==> src/rtl/mdl_mlkem_modmul_pipe.sv <==
// ----------------------------------------------------------------------------
// mdl_mlkem_modmul_pipe
//
// Purpose: three-stage pipelined, multi-lane modular multiplier for the NTT
// datapath. Each lane computes (a*b [+ c]) mod PRM_Q with Barrett reduction.
// PRM_Q may be any odd modulus below 2^PRM_W.
//
// Optional feature macro: MLKEM_MODMUL_ACC_EN
//   defined     -> port iAcc exists and every lane computes (a*b + c) mod Q
//   not defined -> iAcc is absent and c is treated as 0
//
// Ports:
//   iClk       clock, all state changes on the rising edge
//   iRstn      asynchronous active-low reset
//   iValid     upstream operands valid
//   oSrcReady  block accepts operands this cycle
//   iSrc1      operand a, lane n in bits [n*W +: W]
//   iSrc2      operand b, same packing
//   iAcc       addend c, same packing (MLKEM_MODMUL_ACC_EN only)
//   iTag       sideband tag, carried unchanged alongside the data
//   oValid     result valid
//   iDstReady  downstream accepts the result
//   oDst       per-lane result, always in [0, Q)
//   oTag       tag of the transaction on oDst
//   oBusy      any stage holds a valid transaction
//
// Handshake: an input transfer happens on a rising edge where
// iValid && oSrcReady, an output transfer on a rising edge where
// oValid && iDstReady. The whole pipe moves as one unit:
// adv = !oValid || iDstReady. When adv is high every stage shifts by one
// (bubbles included); when low every stage holds, so oDst/oTag are stable
// during a stall. oSrcReady is adv itself, so an accept can happen in the
// same cycle iDstReady rises.
// ----------------------------------------------------------------------------
module mdl_mlkem_modmul_pipe #(
  parameter int          PRM_Q     = 3329,
  parameter int          PRM_W     = 12,
  parameter int          PRM_LANES = 2,
  parameter int          PRM_TAG_W = 8,
  parameter logic [63:0] PRM_MU    = (64'd1 << (2 * PRM_W)) / 64'(PRM_Q)
) (
  input  logic                       iClk,
  input  logic                       iRstn,
  input  logic                       iValid,
  output logic                       oSrcReady,
  input  logic [PRM_LANES*PRM_W-1:0] iSrc1,
  input  logic [PRM_LANES*PRM_W-1:0] iSrc2,
`ifdef MLKEM_MODMUL_ACC_EN
  input  logic [PRM_LANES*PRM_W-1:0] iAcc,
`endif
  input  logic [PRM_TAG_W-1:0]       iTag,
  output logic                       oValid,
  input  logic                       iDstReady,
  output logic [PRM_LANES*PRM_W-1:0] oDst,
  output logic [PRM_TAG_W-1:0]       oTag,
  output logic                       oBusy
);

  localparam int W  = PRM_W;
  localparam int L  = PRM_LANES;
  localparam int PW = 2 * PRM_W;   // product width
  localparam int RW = PRM_W + 2;   // Barrett remainder width, holds [0, 3Q)

  localparam logic [PW-1:0] MU  = PW'(PRM_MU);
  localparam logic [PW-1:0] Q_P = PW'(PRM_Q);
  localparam logic [RW-1:0] Q_1 = RW'(PRM_Q);
  localparam logic [RW-1:0] Q_2 = RW'(2 * PRM_Q);

  // --------------------------------------------------------------------------
  // Addend source
  // --------------------------------------------------------------------------
  logic [L*W-1:0] acc_term;
`ifdef MLKEM_MODMUL_ACC_EN
  assign acc_term = iAcc;
`else
  assign acc_term = '0;
`endif

  // --------------------------------------------------------------------------
  // Pipeline registers
  // --------------------------------------------------------------------------
  logic           s1_v, s2_v, s3_v;
  logic [PRM_TAG_W-1:0] s1_tag, s2_tag, s3_tag;
  logic [PW-1:0]  s1_p [L];
  logic [PW-1:0]  s2_p [L];
  logic [PW-1:0]  s2_t [L];
  logic [L*W-1:0] s3_dst;

  // Next-stage values
  logic [PW-1:0]  p_d   [L];
  logic [PW-1:0]  t_d   [L];
  logic [RW-1:0]  r_raw [L];
  logic [W-1:0]   r_d   [L];

  logic adv;

  assign adv       = !s3_v || iDstReady;
  assign oSrcReady = adv;
  assign oValid    = s3_v;
  assign oDst      = s3_dst;
  assign oTag      = s3_tag;
  assign oBusy     = s1_v || s2_v || s3_v;

  // --------------------------------------------------------------------------
  // Per-lane arithmetic
  //   S1: p = a*b (+c); max value 2^2W - 2^W, so it fits in 2W bits.
  //   S2: t = (p*MU) >> 2W, the Barrett quotient estimate, short by <= 2.
  //   S3: r = p - t*Q lies in [0, 3Q). The subtraction is done modulo 2^2W
  //       and truncated to W+2 bits; since the true value is non-negative
  //       and below 3Q < 2^(W+2), the truncation is exact. Two conditional
  //       subtracts bring r into [0, Q).
  // --------------------------------------------------------------------------
  always_comb begin
    for (int l = 0; l < L; l++) begin
      p_d[l]   = PW'(iSrc1[l*W +: W]) * PW'(iSrc2[l*W +: W])
               + PW'(acc_term[l*W +: W]);
      t_d[l]   = PW'(({{PW{1'b0}}, s1_p[l]} * {{PW{1'b0}}, MU}) >> PW);
      r_raw[l] = RW'(s2_p[l] - s2_t[l] * Q_P);
      if (r_raw[l] >= Q_2) begin
        r_d[l] = W'(r_raw[l] - Q_2);
      end else if (r_raw[l] >= Q_1) begin
        r_d[l] = W'(r_raw[l] - Q_1);
      end else begin
        r_d[l] = W'(r_raw[l]);
      end
    end
  end

  // --------------------------------------------------------------------------
  // Stage registers: all stages move together on adv. Data registers load
  // even when the incoming valid is 0; the valid bit alone qualifies them.
  // --------------------------------------------------------------------------
  always_ff @(posedge iClk or negedge iRstn) begin
    if (!iRstn) begin
      s1_v   <= 1'b0;
      s2_v   <= 1'b0;
      s3_v   <= 1'b0;
      s1_tag <= '0;
      s2_tag <= '0;
      s3_tag <= '0;
      s3_dst <= '0;
      for (int l = 0; l < L; l++) begin
        s1_p[l] <= '0;
        s2_p[l] <= '0;
        s2_t[l] <= '0;
      end
    end else if (adv) begin
      s1_v   <= iValid;
      s2_v   <= s1_v;
      s3_v   <= s2_v;
      s1_tag <= iTag;
      s2_tag <= s1_tag;
      s3_tag <= s2_tag;
      for (int l = 0; l < L; l++) begin
        s1_p[l]            <= p_d[l];
        s2_p[l]            <= s1_p[l];
        s2_t[l]            <= t_d[l];
        s3_dst[l*W +: W]   <= r_d[l];
      end
    end
  end

endmodule

==> config.mk <==
export PLATFORM = ihp-sg13g2
export DESIGN_NAME = mdl_mlkem_modmul_pipe
export DESIGN_NICKNAME = d
export VERILOG_FILES = /design/src/rtl/mdl_mlkem_modmul_pipe.sv
export SDC_FILE = /design/constraint.sdc
export NUM_CORES = 2
export LEC_CHECK = 0
export BUFFER_PORTS_ARGS = -buffer_cell sg13g2_buf_4
export CORE_UTILIZATION = 30
export DETAILED_ROUTE_END_ITERATION = 6
export RECOVER_POWER = 100
export SYNTH_ARGS = -nofsm -noshare
export SYNTH_HDL_FRONTEND = slang
export SYNTH_SLANG_ARGS = --single-unit
==> constraint.sdc <==
create_clock -name iClk -period 9.3 [get_ports iClk]
set_input_delay 1.395 -clock iClk [delete_from_list [all_inputs] [get_ports iClk]]
set_output_delay 1.395 -clock iClk [all_outputs]
set_load 0.02 [all_outputs]
==> flow_metrics.py <==
metrics = {
    "critical_path": {
        "crit_arrival_ns": 5.40,
        "worst-endpoint-required_ns": 9.47,
        "cp_slowest_cell": "xor2_1",
        "cp_max_fo": 8,
        "start_kind": "primary input",
        "worst_setup_path_end_kind": "register",
        "crit_type": "primary input to register",
        "slowest_delay_ns": 0.26,
        "rrSetupSlack_ns": 4.55,
        "cpMostUsedCell": "o21ai_1",
    },
    "route": {
        "wl_per_cell_um": 23.69,
        "drt_iter0_markers": 2284,
        "drtPass1Iterations": 7,
        "remaining_drc_errors": 0,
        "routed_wl_mm": 149.5,
        "vias_per_cell": 6.464,
        "ant_nets": 0,
        "vias": 40790,
    },
    "die": {
        "core_area_um2": 232500,
        "dieWidth_um": 519.9,
        "tap_cells": 0,
        "start_util_pct": 30.33,
        "chipHeight_um": 519.9,
        "rows": 127,
        "ios": 95,
        "die_area_um2": 270300,
    },
    "timing": {
        "fin_crit_sh_pct": 56.18,
        "final_max_slew_viol_count": 0,
        "tns_ns": 0,
        "hold_viol_final": 0,
        "fin_worst_skew_ns": 0.02147,
        "drv_fanout": 1,
        "slew-limit-headroom_pct": 78.99,
        "max_slew.worst_pin.slew_ns": 0.5268,
        "rsz0062_at_grt": "false",
        "finalSetupViolCount": 0,
        "fmax_mhz": 191.4,
        "period_needed_ns": 5.225,
    },
    "clock_tree": {
        "worstSkewPairLatency_ns": 0.32,
        "cts_buffers": 49,
        "cts_resized": 0,
        "htreeDepth": 5,
        "cts_hold_buf": 0,
        "cts_root_buf": "buf_16",
        "clk_path_buf_depth": 3,
        "cts_tree": "done",
        "clk_pin_slew_worst_paths_ns": 0.03,
        "cts_sinks": 153,
        "postCtsSetupBuffers": 0,
    },
    "grt": {
        "globalRouteOverflowTotal": 0,
        "grt_max_degree": 17,
        "grt.total_usage_pct": 6.930,
        "grt_pass1_wl_mm": 238.8,
        "grt_pass1_vias": 39150,
        "antenna_found_initial": 0,
    },
    "final_layout": {
        "fin_cells": 6310,
        "area_growth_pct": -1.070,
        "diodes": 0,
        "fillers": 16140,
        "fin_nets": 6365,
        "drive_gt1_share_pct": 2.235,
    },
    "hold_path": {
        "hp-class": "register to register",
    },
    "outcome": {
        "status": "finished, violations left",
        "violations": "fanout limit",
    },
    "placed_design": {
        "numPortBuffers": 94,
        "gp_congestion": 0.4931,
        "dpl.hpwl_mm": 124.4,
        "dpl.cell_count": 6254,
    },
    "synth": {
        "yosysWarnings": 1,
        "ys_seq_elements": 153,
        "syn_nets": 6459,
        "netlist_top_cells_area": "xnor2_1, dfrbpq_1, o21ai_1",
        "synth_top_area_share_pct": 16.16,
        "ys.flop_type": "dfrbpq_1",
        "yosysTopAreaCell": "xnor2_1",
        "yosysUniqueCellTypes": 39,
        "synth-seq-area-share_pct": 10.63,
        "synth_area_per_cell_um2": 11.02,
        "netlist_area_um2": 70530,
        "syn_inst": 6399,
    },
    "job": {
        "cap_violations": 0,
    },
}
[cells by family (layout without fill, tap and decap cells)]
logic type | count (synthesis) | in the layout | share of synthesized area (%)
AOI/OAI and AO/OA | 1685 | 1685 | 23.98
xor gates and xnor gates | 1052 | 1052 | 21.65
buffers and inverters | 906 | 817 | 12.10
DFF | 153 | 153 | 10.63
muxes | 73 | 73 | 1.878
and+or+nand+nor | 2530 | 2530 | 29.76
[registers in the layout, summed over array words and instances (netlist names)]
signal	count
oDst	24
oTag	8
oValid	1
s1_p	48
s1_tag	8
s1_v	1
s2_p	28
s2_t	26
s2_tag	8
s2_v	1
[per-stage QoR]
step	instance area, µm²	setup WS (ns)	utilization, %	hold WS, ns
after floorplan	70530	4.731	-	0.2704
after global placement	67860	4.022	29.19	0.2730
after detailed placement	67860	3.993	29.19	0.2812
after CTS	70120	4.326	30.16	0.2887
after global routing	69770	3.618	30.01	0.2957
final	69770	4.075	30.01	0.2764
[cells in the final DEF (no fill, tap or decap), drive strengths merged]
cell type and count:
a22oi 157, nand2 840, nor2 605, inv 205
and3 20, nor4 25, nand3 121, o21ai 707
xnor2 785, dfrbpq 153, nor2b 186, nand4 55
a21oi 544, or3 22, mux2 73, a221oi 145
nor3 93, or4 7, nand2b 204, and4 12
or2 136, dlygate4sd2 1, and2 162, xor2 267
buf 611, nand3b 42, a21o 132
[final cells by class]
cell class,count,area [µm²],area share [%]
Multi-Input combinational cell,5340,54440,78.02
Sequential cell,153,7495,10.74
Timing Repair Buffer,563,4478,6.418
Clock buffer,49,2223,3.186
Inverter,198,1100,1.576
Clock inverter,7,38.10,0.05461
[Yosys cell counts (all sizes together) (20+ instances only)]
master / count
mux2: 73
and2: 162
or2: 136
o21ai: 707
nand3b: 42
a221oi: 145
xor2: 267
and3: 20
a22oi: 157
nor2: 605
nand4: 55
xnor2: 785
dfrbpq: 153
nand2: 840
nand3: 121
buf: 708
inv: 198
a21oi: 544
nor3: 93
nand2b: 204
nor4: 25
a21o: 132
nor2b: 186
or3: 22
[worst paths after layout]
kind | from | end | cells past startpoint
hold reg to reg | oDst[14] | oDst[14] | 2
max in group asynchronous | iRstn | s2_tag[7] | 7
hold / removal | oDst[14] | oDst[14] | 2
setup / recovery | iSrc1[15] | s1_p[22] | 27
min in group asynchronous | iRstn | s1_p[1] | 1
setup reg to reg | s1_p[4] | s2_t[10] | 28
[critical path: cells and delay by family]
kind | cells | cell delay (ns)
compound gates | 13 | 1.67
buf+inv | 3 | 0.56
simple gates | 6 | 0.85
xor+xnor | 5 | 0.92
[per-layer routing]
metal,global-route usage [%],wire [µm],vias up
Metal5,0,16,-
Metal4,0.06711,6308,6
Metal3,11.60,69010,1074
Metal2,16.46,74150,18610
Metal1,-,-,21100
Power is not shown: default switching activity piles up to over one toggle a cycle in this logic, so the estimate is an artifact.
